<file path="config.mk">
export PLATFORM = asap7
export DESIGN_NAME = img_sram_ctrl
export DESIGN_NICKNAME = d
export VERILOG_FILES = /design/src/rtl/img_sram_pkg.sv /design/src/rtl/img_sram_rr_arb.sv /design/src/rtl/img_sram_ctrl.sv
export SDC_FILE = /design/constraint.sdc
export NUM_CORES = 1
export LEC_CHECK = 0
export BUFFER_PORTS_ARGS = -buffer_cell BUFx2_ASAP7_75t_R
export CORE_MARGIN = 2
export CORE_UTILIZATION = 35
export CORNER = WC
export DETAILED_ROUTE_END_ITERATION = 8
export HOLD_SLACK_MARGIN = 3.0
export SYNTH_ARGS = -nofsm -noshare
export SYNTH_HDL_FRONTEND = slang
export SYNTH_HIERARCHICAL = 1
export SYNTH_MINIMUM_KEEP_SIZE = 0
export SYNTH_SLANG_ARGS = --single-unit
</file>
<file path="constraint.sdc">
# times in ps, capacitances in fF
create_clock -name clk -period 1595 [get_ports clk]
set_input_delay 319 -clock clk [delete_from_list [all_inputs] [get_ports clk]]
set_output_delay 319 -clock clk [all_outputs]
set_load 2 [all_outputs]
</file>
<file path="src/rtl/img_sram_pkg.sv">
// Shared types for the image SRAM wrapper and its sequencer/arbiter.
// The SRAM control bundle is registered by the controller and sampled by img_sram on clk low.
package img_sram_pkg;

    typedef struct packed {
        logic       write_en;
        logic       sense_en;
        logic [7:0] row;
        logic [7:0] col;
        logic [7:0] din;
    } st_img_sram_ctrl;

    // write = we1/se1, read = we0/se0, hold = we0/se1
    localparam st_img_sram_ctrl IMG_SRAM_HOLD =
        '{write_en: 1'b0, sense_en: 1'b1, row: 8'h00, col: 8'h00, din: 8'h00};

    typedef enum logic [1:0] {IDLE, SGL, BURST, GAP} e_img_sram_ctrl_state;

    typedef enum logic {REQ_A, REQ_B} e_img_sram_req;

    function automatic st_img_sram_ctrl img_sram_op(input logic       we,
                                                    input logic [7:0] row,
                                                    input logic [7:0] col,
                                                    input logic [7:0] din);
        return '{write_en: we, sense_en: we, row: row, col: col, din: din};
    endfunction

endpackage

</file>
<file path="src/rtl/img_sram_rr_arb.sv">
// Two-way round-robin grant. Grant is combinational on the requests; the pointer
// moves to the other requester whenever a grant is actually taken.
module img_sram_rr_arb
    import img_sram_pkg::*;
(
    input  logic          clk,
    input  logic          rst,
    input  logic          req_a,
    input  logic          req_b,
    input  logic          take,
    output e_img_sram_req gnt
);

    e_img_sram_req ptr;

    always_comb begin
        gnt = ptr;
        if (req_a && !req_b)
            gnt = REQ_A;
        else if (req_b && !req_a)
            gnt = REQ_B;
    end

    always_ff @(posedge clk or posedge rst) begin
        if (rst)
            ptr <= REQ_A;
        else if (take)
            ptr <= (gnt == REQ_A) ? REQ_B : REQ_A;
    end

endmodule

</file>
<file path="src/rtl/img_sram_ctrl.sv">
// Sequencer/arbiter sharing the single img_sram port between the host loader
// (port A, single beats) and the convolution engine (port B, row-major read bursts).
module img_sram_ctrl
    import img_sram_pkg::*;
#(
    parameter int WR_RD_GAP = 1,
    parameter int LEN_W     = 9
) (
    input  logic             clk,
    input  logic             rst,
    input  logic             a_valid,
    output logic             a_ready,
    input  logic             a_we,
    input  logic [7:0]       a_row,
    input  logic [7:0]       a_col,
    input  logic [7:0]       a_wdata,
    output logic             a_rvalid,
    output logic [7:0]       a_rdata,
    input  logic             b_valid,
    output logic             b_ready,
    input  logic [7:0]       b_row,
    input  logic [7:0]       b_col,
    input  logic [LEN_W-1:0] b_len,
    output logic             b_rvalid,
    output logic [7:0]       b_rdata,
    output logic             b_done,
    output st_img_sram_ctrl  sram_ctrl,
    input  logic [7:0]       sram_dout
);

    localparam logic [1:0]       GAP_INIT = 2'(WR_RD_GAP);
    localparam logic [LEN_W-1:0] ONE      = LEN_W'(1);
    localparam logic [LEN_W-1:0] TWO      = LEN_W'(2);

    e_img_sram_ctrl_state state, state_nx;
    e_img_sram_req        gnt;
    logic [LEN_W-1:0]     beat_cnt;
    logic [1:0]           gap_cnt;
    logic [15:0]          baddr, baddr_nx;
    logic                 free, rd_block, b_empty, gnt_rd, take;
    logic                 rd_a, rd_b, rd_last;

    img_sram_rr_arb u_arb (
        .clk  (clk),
        .rst  (rst),
        .req_a(a_valid),
        .req_b(b_valid),
        .take (take),
        .gnt  (gnt)
    );

    always_comb begin
        free     = 1'b0;
        b_empty  = (b_len == '0);
        rd_block = (gap_cnt != 2'd0);
        baddr_nx = baddr + 16'd1;   // {row,col} increment gives row-major order and 255/255 wrap
        case (state)
            IDLE, SGL: free = 1'b1;
            BURST:     free = (beat_cnt == ONE);
            default:   free = (gap_cnt == 2'd0);
        endcase
        // an empty burst touches no SRAM, so the write-to-read gap does not apply to it
        gnt_rd  = (gnt == REQ_A) ? !a_we : !b_empty;
        take    = !rst && free && (a_valid || b_valid) && !(gnt_rd && rd_block);
        a_ready = take && (gnt == REQ_A);
        b_ready = take && (gnt == REQ_B);

        state_nx = state;
        if (free) begin
            if (a_ready)
                state_nx = SGL;
            else if (b_ready)
                state_nx = b_empty ? IDLE : BURST;
            else if (a_valid || b_valid)
                state_nx = GAP;
            else
                state_nx = IDLE;
        end
    end

    always_ff @(posedge clk or posedge rst) begin
        if (rst) begin
            state     <= IDLE;
            sram_ctrl <= IMG_SRAM_HOLD;
            beat_cnt  <= '0;
            gap_cnt   <= 2'd0;
            baddr     <= 16'd0;
            rd_a      <= 1'b0;
            rd_b      <= 1'b0;
            rd_last   <= 1'b0;
            a_rvalid  <= 1'b0;
            b_rvalid  <= 1'b0;
            b_done    <= 1'b0;
            a_rdata   <= 8'h00;
            b_rdata   <= 8'h00;
        end else begin
            state     <= state_nx;
            sram_ctrl <= IMG_SRAM_HOLD;
            rd_a      <= 1'b0;
            rd_b      <= 1'b0;
            rd_last   <= 1'b0;

            if (a_ready && a_we)
                gap_cnt <= GAP_INIT;
            else if (rd_block)
                gap_cnt <= gap_cnt - 2'd1;

            if (a_ready) begin
                sram_ctrl <= img_sram_op(a_we, a_row, a_col, a_we ? a_wdata : 8'h00);
                rd_a      <= !a_we;
            end else if (b_ready && !b_empty) begin
                sram_ctrl <= img_sram_op(1'b0, b_row, b_col, 8'h00);
                baddr     <= {b_row, b_col};
                beat_cnt  <= b_len;
                rd_b      <= 1'b1;
                rd_last   <= (b_len == ONE);
            end else if (state == BURST && beat_cnt != ONE) begin
                sram_ctrl <= img_sram_op(1'b0, baddr_nx[15:8], baddr_nx[7:0], 8'h00);
                baddr     <= baddr_nx;
                beat_cnt  <= beat_cnt - ONE;
                rd_b      <= 1'b1;
                rd_last   <= (beat_cnt == TWO);
            end

            // dout is only driven while clk is low after the read issue, so capture it on the next edge
            a_rvalid <= rd_a;
            b_rvalid <= rd_b;
            b_done   <= rd_last || (b_ready && b_empty);
            if (rd_a)
                a_rdata <= sram_dout;
            if (rd_b)
                b_rdata <= sram_dout;
        end
    end

endmodule
</file>
# Yosys cells after proc, flatten, opt, wreduce, memory -nomap -nowiden
# Index checks and enable logic that the tools add are counted.
[word_totals]
regBits = 78
input_bits = 62
output_inout_bits = 47
elab_cells = 83
[classes]
addsub = 3
eq_ne = 6
n_mux = 26
n_bitwise = 2
n_reduce_logical = 28
[ops]
columns = ["cell", "count"]
rows = [
  ["$mux W25", 2],
  ["$mux W16", 2],
  ["$mux W26", 1],
  ["$eq A9 B1 Y1 const B", 2],
  ["$mux W9", 2],
  ["$add A16 B1 Y16 const B", 1],
  ["$logic_and A1 B1 Y1", 12],
  ["$mux W2", 6],
  ["$mux W1", 11],
  ["$eq A9 B2 Y1 const B", 1],
  ["$logic_not A9 Y1", 1],
  ["$ne A9 B1 Y1 const B", 1],
  ["$sub A9 B1 Y9 const B", 1],
  ["$mux W8", 1],
  ["$logic_not A1 Y1", 6],
  ["$reduce_bool A2 Y1", 3],
  ["$logic_not A2 Y1", 2],
  ["$eq A2 B1 Y1 const B", 1],
  ["$eq A2 B2 Y1 const B", 1],
  ["$logic_or A1 B1 Y1", 2],
  ["$not A1 Y1", 2],
  ["$pmux W1 S2", 1],
  ["$reduce_and A2 Y1", 1],
  ["$reduce_or A2 Y1", 1],
  ["$sub A2 B1 Y2 const B", 1],
]

# Depth between registers and ports, before layout
# Gate-level depths: netlist (run 1).
[depth]
ltp_word = 12
ltp_mapped = 9
mapped_depth_nobuf = 8

# Modules after synthesis
# The synthesis (run 1) kept the hierarchy.
[modules_own_cells]
columns = ["mod", "instances", "cells_each", "area_per_inst_um2"]
rows = [
  ["img_sram_ctrl", 1, 365, 55.171],
  ["img_sram_rr_arb", 1, 10, 1.079],
]

# Worst setup path before layout (run 1)
# OpenSTA, ideal clock, no wires.
[synth_timing]
path_type = "input -> output"
startpoint = "input a_valid"
endpoint = "output a_ready"
t_arrival_ps = 617.1
required_time_ps = 1276.0
path_slack_ps = 658.9
path_stages = 8
path_buffers = 2
cell_sequence = "INVx1 MAJx2 INVx1 OR4x1 AOI221x1 BUFx3 AND2x4 BUFx6f"
[synth_via]
elab_chain_cells = 9
elab_cells_between_ends = 13
[synth_rtl]
columns = ["element", "line_no", "rtl"]
rows = [
  ["start: declaration", "img_sram_ctrl.sv:11", "input logic a_valid,"],
  ["$logic_not A1 Y1", "img_sram_rr_arb.sv:20", "else if (req_b && !req_a)"],
  ["$logic_and A1 B1 Y1", "img_sram_rr_arb.sv:20", ""],
  ["$mux W1", "img_sram_rr_arb.sv:20", ""],
  ["$mux W1 *", "img_sram_rr_arb.sv:18", "if (req_a && !req_b)"],
  ["net gnt", "img_sram_ctrl.sv:36", "e_img_sram_req gnt;"],
  ["$mux W1 *", "img_sram_ctrl.sv:63", "gnt_rd = (gnt == REQ_A) ? !a_we : !b_empty;"],
  ["$logic_and A1 B1 Y1 *", "img_sram_ctrl.sv:64", "take = !rst && free && (a_valid || b_valid) && !(gnt_rd && rd_block);"],
  ["$logic_not A1 Y1 *", "img_sram_ctrl.sv:64", ""],
  ["$logic_and A1 B1 Y1 *", "img_sram_ctrl.sv:64", ""],
  ["net take", "img_sram_ctrl.sv:40", "logic free, rd_block, b_empty, gnt_rd, take;"],
  ["$logic_and A1 B1 Y1 *", "img_sram_ctrl.sv:65", "a_ready = take && (gnt == REQ_A);"],
  ["end: declaration", "img_sram_ctrl.sv:12", "output logic a_ready,"],
]
# Mark *: on every way through the listed nets, which the timed path passes. The rest lies on a longest branch.

# Worst setup path after layout (run 1)
[layout_timing]
startpoint = "input a_valid"
endpoint = "output a_ready"
[layout_via]
elab_chain_cells = 9
elab_cells_between_ends = 13
[layout_rtl]
columns = ["element", "line_no"]
rows = [
  ["$logic_not A1 Y1", "img_sram_rr_arb.sv:20"],
  ["$logic_and A1 B1 Y1", "img_sram_rr_arb.sv:20"],
  ["$mux W1", "img_sram_rr_arb.sv:20"],
  ["$mux W1 *", "img_sram_rr_arb.sv:18"],
  ["net gnt", "img_sram_ctrl.sv:36"],
  ["$mux W1", "img_sram_ctrl.sv:63"],
  ["$logic_and A1 B1 Y1", "img_sram_ctrl.sv:64"],
  ["$logic_not A1 Y1", "img_sram_ctrl.sv:64"],
  ["$logic_and A1 B1 Y1", "img_sram_ctrl.sv:64"],
  ["$logic_and A1 B1 Y1 *", "img_sram_ctrl.sv:65"],
]
# Marks and branches as above.

==> results of run 1 <==
[cells by family (layout without fill, tap and decap cells)]
family                   count (synthesis)  after routing  synth area share [%]
AND/OR/NAND/NOR                        107            107                 17.83
buffers and inverters                   98            206                 8.735
AO/OA/AOI/OAI                           78             78                 17.29
flip-flops                              78             78                 52.57
XOR/XNOR                                11             11                 3.188
other                                    2             78                0.1555
adder cells (fa/ha/maj)                  1              1                0.2333
[power groups by stage]
stage               clock [uW]  sequential, uW  combinational [uW]
global route              30.8            80.3                99.2
global placement             0            80.0                93.3
detailed placement           0            80.3                94.1
finish                    28.6            79.1                93.6
CTS                       29.3            79.1                94.5
floorplan                    0            77.8                75.9
[worst reg2reg max path, delay by kind of cell (launching register included)]
kind	cells	stage delay, ps
AOI/OAI and AO/OA	1	92
buffers and inverters	1	32
DFF	1	127
and+or+nand+nor	3	329
[path summary, 6_finish.rpt]
check	endpoint	slack, ps
worst max-delay path	a_ready	533
worst min-delay path	b_done	71
worst max register to register	baddr[15]	988
worst min register to register	b_done	71
max in group asynchronous	sram_ctrl[24]	1056
min in group asynchronous	u_arb/ptr	229
[per-stage QoR]
stage	power (uW)	util, %	worst slack [ps]	area, um^2	std cells
global route	210.4	45.15	518.1	70.55	651
detailed placement	174.4	44.08	538.4	68.89	635
global placement	173.3	44.08	547.6	68.89	635
finish	201.3	45.15	533.5	70.55	651
floorplan	153.7	-	658.9	59.57	451
CTS	202.9	45.15	539.6	70.55	651
[cells in the mapped netlist (all sizes together)]
cell / count
OR5: 3
NAND2: 15
NAND3: 1
XNOR2: 10
NOR3: 1
AOI221: 1
AND5: 3
AOI22: 1
OAI21: 6
INV: 81
XOR2: 1
AO21: 25
TIEHI: 2
OA21: 2
AND3: 20
AOI211: 3
MAJ: 1
OA211: 2
AND4: 3
NOR2: 6
OR4: 12
OR2: 2
AND2: 34
OR3: 7
AO32: 2
DFFASRHQN: 78
BUF: 17
AO221: 36
[cells in the final DEF, fill, tap and decap left out, drive strengths merged]
cell | synthesis | layout
AO21 | 25 | 25
OR4 | 12 | 12
NAND3 | 1 | 1
AND4 | 3 | 3
XNOR2 | 10 | 10
AO221 | 36 | 36
INV | 81 | 87
TIEHI | 2 | 78
OR2 | 2 | 2
AOI211 | 3 | 3
OA21 | 2 | 2
OR3 | 7 | 7
BUF | 17 | 119
DFFASRHQN | 78 | 78
OAI21 | 6 | 6
AND5 | 3 | 3
NOR3 | 1 | 1
NOR2 | 6 | 6
MAJ | 1 | 1
AO32 | 2 | 2
AND3 | 20 | 20
OA211 | 2 | 2
XOR2 | 1 | 1
AOI221 | 1 | 1
AND2 | 34 | 34
AOI22 | 1 | 1
NAND2 | 15 | 15
OR5 | 3 | 3
[metal layers]
metal	vias to the layer above	track usage (%)	routed length, um
M1	1546	-	-
M3	295	11.52	643
M4	95	1.957	108
M7	-	0	0
M2	2265	12.15	487
M5	0	3.302	111
M6	0	0	0
[final cells by class]
type	count	share of cell area, %
clock buffers	10	1.591
inverters	81	5.104
repair buffers	109	11.26
well taps	92	3.802
multi-input cells	197	30.73
clock inverters	6	0.7646
tie cells	78	4.836
flip-flops and latches	78	41.91
[flip-flops by register name (all words and copies together) (netlist names)]
name       count
rd_last        1
beat_cnt       9
b_rvalid       1
a_rdata        8
baddr         16
rd_a           1
b_done         1
u_arb/ptr      1
sram_ctrl     26
a_rvalid       1
rd_b           1
b_rdata        8
gap_cnt        2
state          2
==> impl_metrics.json, run 1 <==
{
  "final_max_slew_viol_count": 0,
  "wl_per_cell_um": 2.074,
  "power_density_nw_per_um2": 2853,
  "r2r_start": "beat_cnt[1]",
  "clockBufferDepth": 2,
  "ys_warn_count": 33,
  "start_util_pct": 36.00,
  "die_width_um": 16.68,
  "postSynthCellCount": 375,
  "die-area_um2": 278.1,
  "regArea_um2": 29.57,
  "grt_first_pass_wirelength_mm": 2.083,
  "cts_tree": "done",
  "dr.pass1.iters": 4,
  "required_ps": 1276,
  "synth_area_leaders": "DFFASRHQNx1 (53%), AO221x1 (8.8%), INVx1 (6.1%)",
  "yosysTopAreaCell": "DFFASRHQNx1",
  "avgSynthCellArea_um2": 0.1500,
  "p_leak_uw": 0.6205,
  "slew_headroom_pct": 28.49,
  "worstHoldPathType": "register to register",
  "vias": 4201,
  "areaGrowthSynthToFinish_pct": 25.43,
  "core_um2": 156.3,
  "final.period_utilization_pct": 66.55,
  "path_cells": "BUFx2 > INVx1 > MAJx2 > INVx1 > OR4x1 > AOI221x1 > AND2x4 > BUFx2",
  "seq_area_frac_synth_pct": 52.57,
  "die_y_um": 16.68,
  "drc": 0,
  "crit_path_max_fanout": 17,
  "rsz0062_at_grt": "false",
  "drt-total-wl_mm": 1.350,
  "nNetsFinal": 616,
  "hpwlAfterDp_mm": 1.034,
  "synth_top_area_share_pct": 52.57,
  "status": "complete, no violations",
  "seq_power_share_pct": 39.3,
  "grt_pass1_vias": 3922,
  "startpoint": "a_valid",
  "grt.overflow.total": 0,
  "cts-htree-levels": 3,
  "hold_slack_ps": 70.70,
  "diodes": 0,
  "p_int_uw": 124.7,
  "io_buffers": 108,
  "postRouteAntennaNets": 0,
  "ys_seq_elements": 78,
  "critical_path.top_delay_family": "simple AND/OR/NAND/NOR gates",
  "start_kind": "input port",
  "finalCriticalPeriod_ps": 1062,
  "max_stage_delay_ps": 85,
  "grtUsageTotal_pct": 5.899,
  "clkLatencyLatePin_ps": 94,
  "p_comb_share_pct": 46.5,
  "cts_sinks": 78,
  "via_per_inst": 6.453,
  "setup_tns_ps": 0,
  "fillers": 832,
  "critPathKind": "input port to primary output",
  "tritoncts.num_buffers": 9,
  "cts_setup_buffers": 0,
  "path_clk_slew_ps": 38,
  "synthesis.area_um2": 56.25,
  "cts_hold_buf": 0,
  "cap_violations": 0,
  "hold_viol": 0,
  "tightest_slew_ps": 228.8,
  "cts-root-buf": "BUFx4",
  "irDropWorstVdd_uv": 586.3,
  "setup_viol": 0,
  "ys_types": 38,
  "multi_input_area_um2": 21.68,
  "holdPathStages": 1,
  "grt_max_degree": 45,
  "skew_ps": 6.705,
  "max_freq_ghz": 0.9420,
  "min_from": "rd_last",
  "rows": 46,
  "drt-initial-drc-count": 178,
  "routabilityCongestion": 0.5746,
  "swShare_pct": 37.75,
  "layout-drive-gt1-share_pct": 32.92,
  "end_kind": "primary output",
  "reg2reg_depth": 5,
  "crit_cells": 8,
  "worstPathArrival_ps": 743,
  "io_pins": 109,
  "p_clk_share_pct": 14.2,
  "cts_resized": 0,
  "cp_num_buf_inv": 4,
  "slowest_stage": "AOI221x1",
  "power_switching_uw": 75.99
}
Note: power is estimated with default switching activity, not from simulation.
==> inputs of run 2 (changes only) <==
==> constraint.sdc (replaced) <==
# times in ps, capacitances in fF
create_clock -name clk -period 1040 [get_ports clk]
set_input_delay 208 -clock clk [delete_from_list [all_inputs] [get_ports clk]]
set_output_delay 208 -clock clk [all_outputs]
set_load 2 [all_outputs]
==> run 2 against run 1 <==
Final area is 0.12% lower. Clock power grew 47%. Combinational power rose by 53%. Sequential power is 54% higher. Non-clock buffer count is the same. Die area stayed put. Flip-flop and latch count is the same. Wire length is 0.52% lower. Largest power group unchanged. Core utilization shrank 0.056 points.
==> impl_metrics.json, run 2 (synthesis results as in run 1) <==
{
  "status": "complete, no violations",
  "final_common_cell": "BUFx2",
  "skew_ps": 6.380,
  "start_util_pct": 36.00,
  "cts_resized": 0,
  "slew_headroom_pct": 26.48,
  "drt-total-wl_mm": 1.343,
  "cts-root-buf": "BUFx4",
  "final_max_slew_viol_count": 0,
  "setup_viol": 0,
  "die-area_um2": 278.1,
  "clkLatencyLatePin_ps": 94,
  "swShare_pct": 37.64,
  "start_kind": "input port",
  "core_um2": 156.3,
  "worstPathArrival_ps": 627,
  "rsz0062_at_grt": "false",
  "hold-path-endpoint": "b_done",
  "rr_endpoint": "beat_cnt[6]",
  "cts_sinks": 78,
  "finalCriticalPeriod_ps": 834.6,
  "wl_per_cell_um": 2.063,
  "max_freq_ghz": 1.198,
  "r2r_start": "beat_cnt[5]",
  "fillers": 854,
  "holdPathStages": 1,
  "diodes": 0,
  "power_switching_uw": 115.4,
  "end_kind": "primary output",
  "cts-htree-levels": 3,
  "areaGrowthSynthToFinish_pct": 25.27,
  "nNetsFinal": 616,
  "seq_power_share_pct": 39.6,
  "clockBufferDepth": 2,
  "grt.overflow.total": 0,
  "hpwlAfterDp_mm": 1.030,
  "fin_util_pct": 45.09,
  "setup_tns_ps": 0,
  "critPathKind": "input port to primary output",
  "crit_path_max_fanout": 17,
  "die_width_um": 16.68,
  "r2r_slack_ps": 441,
  "dr.pass1.iters": 4,
  "reg_top3": "sram_ctrl (26), baddr (16), beat_cnt (9)",
  "tightest_slew_ps": 235.3,
  "cts_tree": "done",
  "reg2reg_depth": 5,
  "drc": 0,
  "grt_pass1_vias": 3923,
  "io_pins": 109,
  "layout-drive-gt1-share_pct": 32.92,
  "hold_viol": 0,
  "p_comb_share_pct": 46.7,
  "multi_input_area_um2": 21.68,
  "vias": 4196,
  "rows": 46,
  "cts_hold_buf": 0,
  "regMostFlops": "sram_ctrl",
  "required_ps": 832,
  "postRouteAntennaNets": 0,
  "drt-initial-drc-count": 103,
  "grt_max_degree": 44,
  "p_leak_uw": 0.6180,
  "power_density_nw_per_um2": 4352,
  "p_clk_share_pct": 13.7,
  "p_int_uw": 190.6,
  "final_cell_mix": "BUFx2 (110), INVx1 (78), DFFASRHQNx1 (78), TIEHIx1 (78), AO221x1 (34)",
  "final.period_utilization_pct": 80.25,
  "die_y_um": 16.68,
  "grtUsageTotal_pct": 5.833,
  "routabilityCongestion": 0.5734,
  "cap_violations": 0,
  "path_clk_slew_ps": 36,
  "io_buffers": 108,
  "irDropWorstVdd_uv": 865.9,
  "largest_reg_flops": 26,
  "hold_slack_ps": 72.38,
  "worstHoldPathType": "register to register",
  "regArea_um2": 29.57,
  "via_per_inst": 6.445,
  "min_from": "rd_last",
  "grt_first_pass_wirelength_mm": 2.058,
  "tritoncts.num_buffers": 9,
  "cts_setup_buffers": 0
}
==> run 2: cell count changes in the layout (fill, tap and decap cells not counted) <==
| cell | delta |
|---|---|
| INVx5 | -3 |
| INVx4 | +2 |
| BUFx10 | -1 |
| BUFx2 | +1 |
| BUFx8 | +1 |
==> run 2: power by group through the flow <==
| stage | Clock [uW] | Sequential (uW) | Combinational (uW) |
|---|---|---|---|
| 2_1_floorplan | 0 | 119 | 116 |
| 3_3_place_gp | 0 | 123 | 143 |
| 3_5_place_dp | 0 | 123 | 144 |
| 5_1_grt | 45.8 | 123 | 152 |
| 4_1_cts | 43.5 | 121 | 145 |
| 6_report | 41.9 | 122 | 143 |
==> run 2: metrics by stage <==
stage | total power (uW) | instance area (um^2) | worst slack [ps] | std cells
finish | 306.6 | 70.47 | 205.4 | 651
global route | 320.7 | 70.47 | 185.5 | 651
CTS | 309.5 | 70.47 | 208.6 | 651
detailed placement | 267.1 | 68.89 | 208.2 | 635
global placement | 265.4 | 68.89 | 214.4 | 635
floorplan | 235.5 | 59.57 | 325.9 | 451
==> run 2: final cells by class <==
| type | instances | area share [%] |
|---|---|---|
| clock inverter | 5 | 0.5794 |
| sequential | 78 | 41.96 |
| multi-input combinational | 197 | 30.77 |
| tie | 78 | 4.842 |
| timing repair buffer | 109 | 11.28 |
| tap | 92 | 3.807 |
| clock buffer | 11 | 1.655 |
| inverter | 81 | 5.111 |
==> run 2: critical path, cell delays in order <==
cell      delay [ps]
BUFx2             28
INVx1             24
MAJx2             53
INVx1             37
OR4x1             64
AOI221x1          86
AND2x4            75
BUFx2             44
==> run 2: how the worst max path moves through the flow <==
stage | slack [ps] | start | depth (start not counted) | endpoint
global placement | 214 | a_valid | 8 | a_ready
global route | 185 | a_valid | 8 | a_ready
floorplan | 326 | a_valid | 8 | a_ready
finish | 205 | a_valid | 8 | a_ready
CTS | 209 | a_valid | 8 | a_ready
detailed placement | 208 | a_valid | 8 | a_ready
==> run 2: routing by layer <==
metal	vias up	global-route usage [%]	routed length, um
M1	1546	-	-
M2	2251	11.66	461
M3	300	11.51	639
M4	99	2.027	129
M5	0	3.417	113
M6	0	0	0
M7	-	0	0
==> inputs of run 3 (changes only) <==
==> constraint.sdc (replaced) <==
# times in ps, capacitances in fF
create_clock -name clk -period 790 [get_ports clk]
set_input_delay 158 -clock clk [delete_from_list [all_inputs] [get_ports clk]]
set_output_delay 158 -clock clk [all_outputs]
set_load 2 [all_outputs]
==> run 3 against run 2 <==
Worst hold slack got worse by 1.2 ps. Critical path type is now register to primary output. Critical endpoint unchanged. Non-clock buffer count increased by 1. Sequential power increased by 31%. Clock-buffer cell count unchanged. Critical path depth decreased by 3.
==> impl_metrics.json, run 3 (synthesis results as in run 1) <==
{
  "areaGrowthSynthToFinish_pct": 25.43,
  "clkLatencyLatePin_ps": 94,
  "regMostFlops": "sram_ctrl",
  "irDropWorstVdd_uv": 1218,
  "r2r_slack_ps": 180,
  "die-area_um2": 278.1,
  "skew_ps": 6.950,
  "worstPathArrival_ps": 528,
  "setup_tns_ps": 0,
  "slew_headroom_pct": 18.93,
  "tightest_slew_ps": 259.4,
  "postRouteAntennaNets": 0,
  "reg_top3": "sram_ctrl (26), baddr (16), beat_cnt (9)",
  "tritoncts.num_buffers": 9,
  "fillers": 823,
  "reg2reg_depth": 5,
  "drc": 0,
  "rows": 46,
  "max_freq_ghz": 1.457,
  "drt-initial-drc-count": 190,
  "start_kind": "register",
  "cts-root-buf": "BUFx4",
  "worstHoldPathType": "input port to async pin",
  "power_density_nw_per_um2": 5723,
  "crit_path_max_fanout": 17,
  "via_per_inst": 6.397,
  "largest_reg_flops": 26,
  "grt.overflow.total": 0,
  "cts_setup_buffers": 0,
  "grt_first_pass_wirelength_mm": 2.069,
  "path_cells": "NAND3x1 > OR5x1 > AOI221x1 > AND2x4 > BUFx2",
  "slowest_stage": "DFFASRHQNx1",
  "placed_cells": 636,
  "die_y_um": 16.68,
  "hpwlAfterDp_mm": 1.026,
  "hold_viol": 0,
  "cts-htree-levels": 3,
  "die_width_um": 16.68,
  "io_buffers": 108,
  "cts_hold_buf": 0,
  "regArea_um2": 29.57,
  "nNetsFinal": 617,
  "vias": 4171,
  "final_cell_mix": "BUFx2 (110), INVx1 (78), DFFASRHQNx1 (78), TIEHIx1 (78), AO221x1 (34)",
  "cts_resized": 0,
  "diodes": 0,
  "final.period_utilization_pct": 86.88,
  "cts_tree": "done",
  "final_cells": 652,
  "setup_viol": 0,
  "cts_sinks": 78,
  "grt_pass1_vias": 3882,
  "rsz0062_at_grt": "false",
  "rr_endpoint": "baddr[15]",
  "critPathKind": "register to primary output",
  "end_kind": "primary output",
  "final_common_cell": "BUFx2",
  "p_leak_uw": 0.6201,
  "wl_per_cell_um": 2.078,
  "path_clk_slew_ps": 37,
  "max_stage_delay_ps": 126,
  "core_um2": 156.3,
  "pre_cts_ws_ps": 117.2,
  "finalCriticalPeriod_ps": 686.4,
  "io_pins": 109,
  "grt_max_degree": 54,
  "layout-drive-gt1-share_pct": 33.04,
  "drt-total-wl_mm": 1.355,
  "multi_input_area_um2": 21.68,
  "grtUsageTotal_pct": 5.893,
  "required_ps": 632,
  "status": "complete, no violations",
  "fin_ws_ps": 103.7,
  "cap_violations": 0,
  "dr.pass1.iters": 4,
  "final_max_slew_viol_count": 0,
  "r2r_start": "beat_cnt[2]",
  "clockBufferDepth": 2,
  "start_util_pct": 36.00,
  "routabilityCongestion": 0.5652
}
-- run 3: cell count changes in the layout (fill, tap and decap cells not counted) --
cell / delta
INVx5: +1
INVx4: -2
BUFx3: +1
INVx3: +1
-- run 3: layout make-up --
class,instances,area share (%)
flip-flops and latches,78,41.91
multi-input cells,197,30.73
repair buffers,110,11.39
inverters,81,5.104
tie cells,78,4.836
well taps,92,3.802
clock buffers,11,1.653
clock inverters,5,0.5786
-- run 3: worst max path at each step --
stage,start,end,slack (ps)
after floorplan,rst,sram_ctrl[24],162
after global placement,a_valid,a_ready,121
after detailed placement,a_valid,a_ready,117
after CTS,beat_cnt[2],a_ready,105
after global routing,beat_cnt[1],a_ready,79
final,beat_cnt[2],a_ready,104
-- run 3: worst max-delay path: cells and delay by family, from the launching register on --
kind | cells | cell delay, ps
buffers and inverters | 1 | 44
AOI/OAI and AO/OA | 1 | 54
and+or+nand+nor | 3 | 203
DFF | 1 | 126
-- run 3: report_power, final --
| group | switching [uW] | internal (uW) |
|---|---|---|
| combinational | 93.6 | 94.6 |
| clock | 32.6 | 22.7 |
| sequential | 25.7 | 134 |
-- run 3: metrics by stage --
stage                     util (%)  hold WS [ps]  instance area [um^2]  power [uW]
final                        45.15         71.23                 70.55       403.8
after global routing         45.15         63.68                 70.55       421.4
after floorplan                  -         71.93                 59.57       309.9
after CTS                    45.15         67.19                 70.55       406.4
after global placement       44.14         75.50                 68.98       348.9
after detailed placement     44.14         76.90                 68.98       351.3
-- run 3: per-layer routing --
layer / up-vias / wire length [um] / track usage (%)
M7: - / 0 / 0
M5: 0 / 119 / 3.663
M2: 2281 / 481 / 11.66
M1: 1546 / - / -
M6: 0 / 0 / 0
M4: 92 / 113 / 2.209
M3: 252 / 641 / 11.46
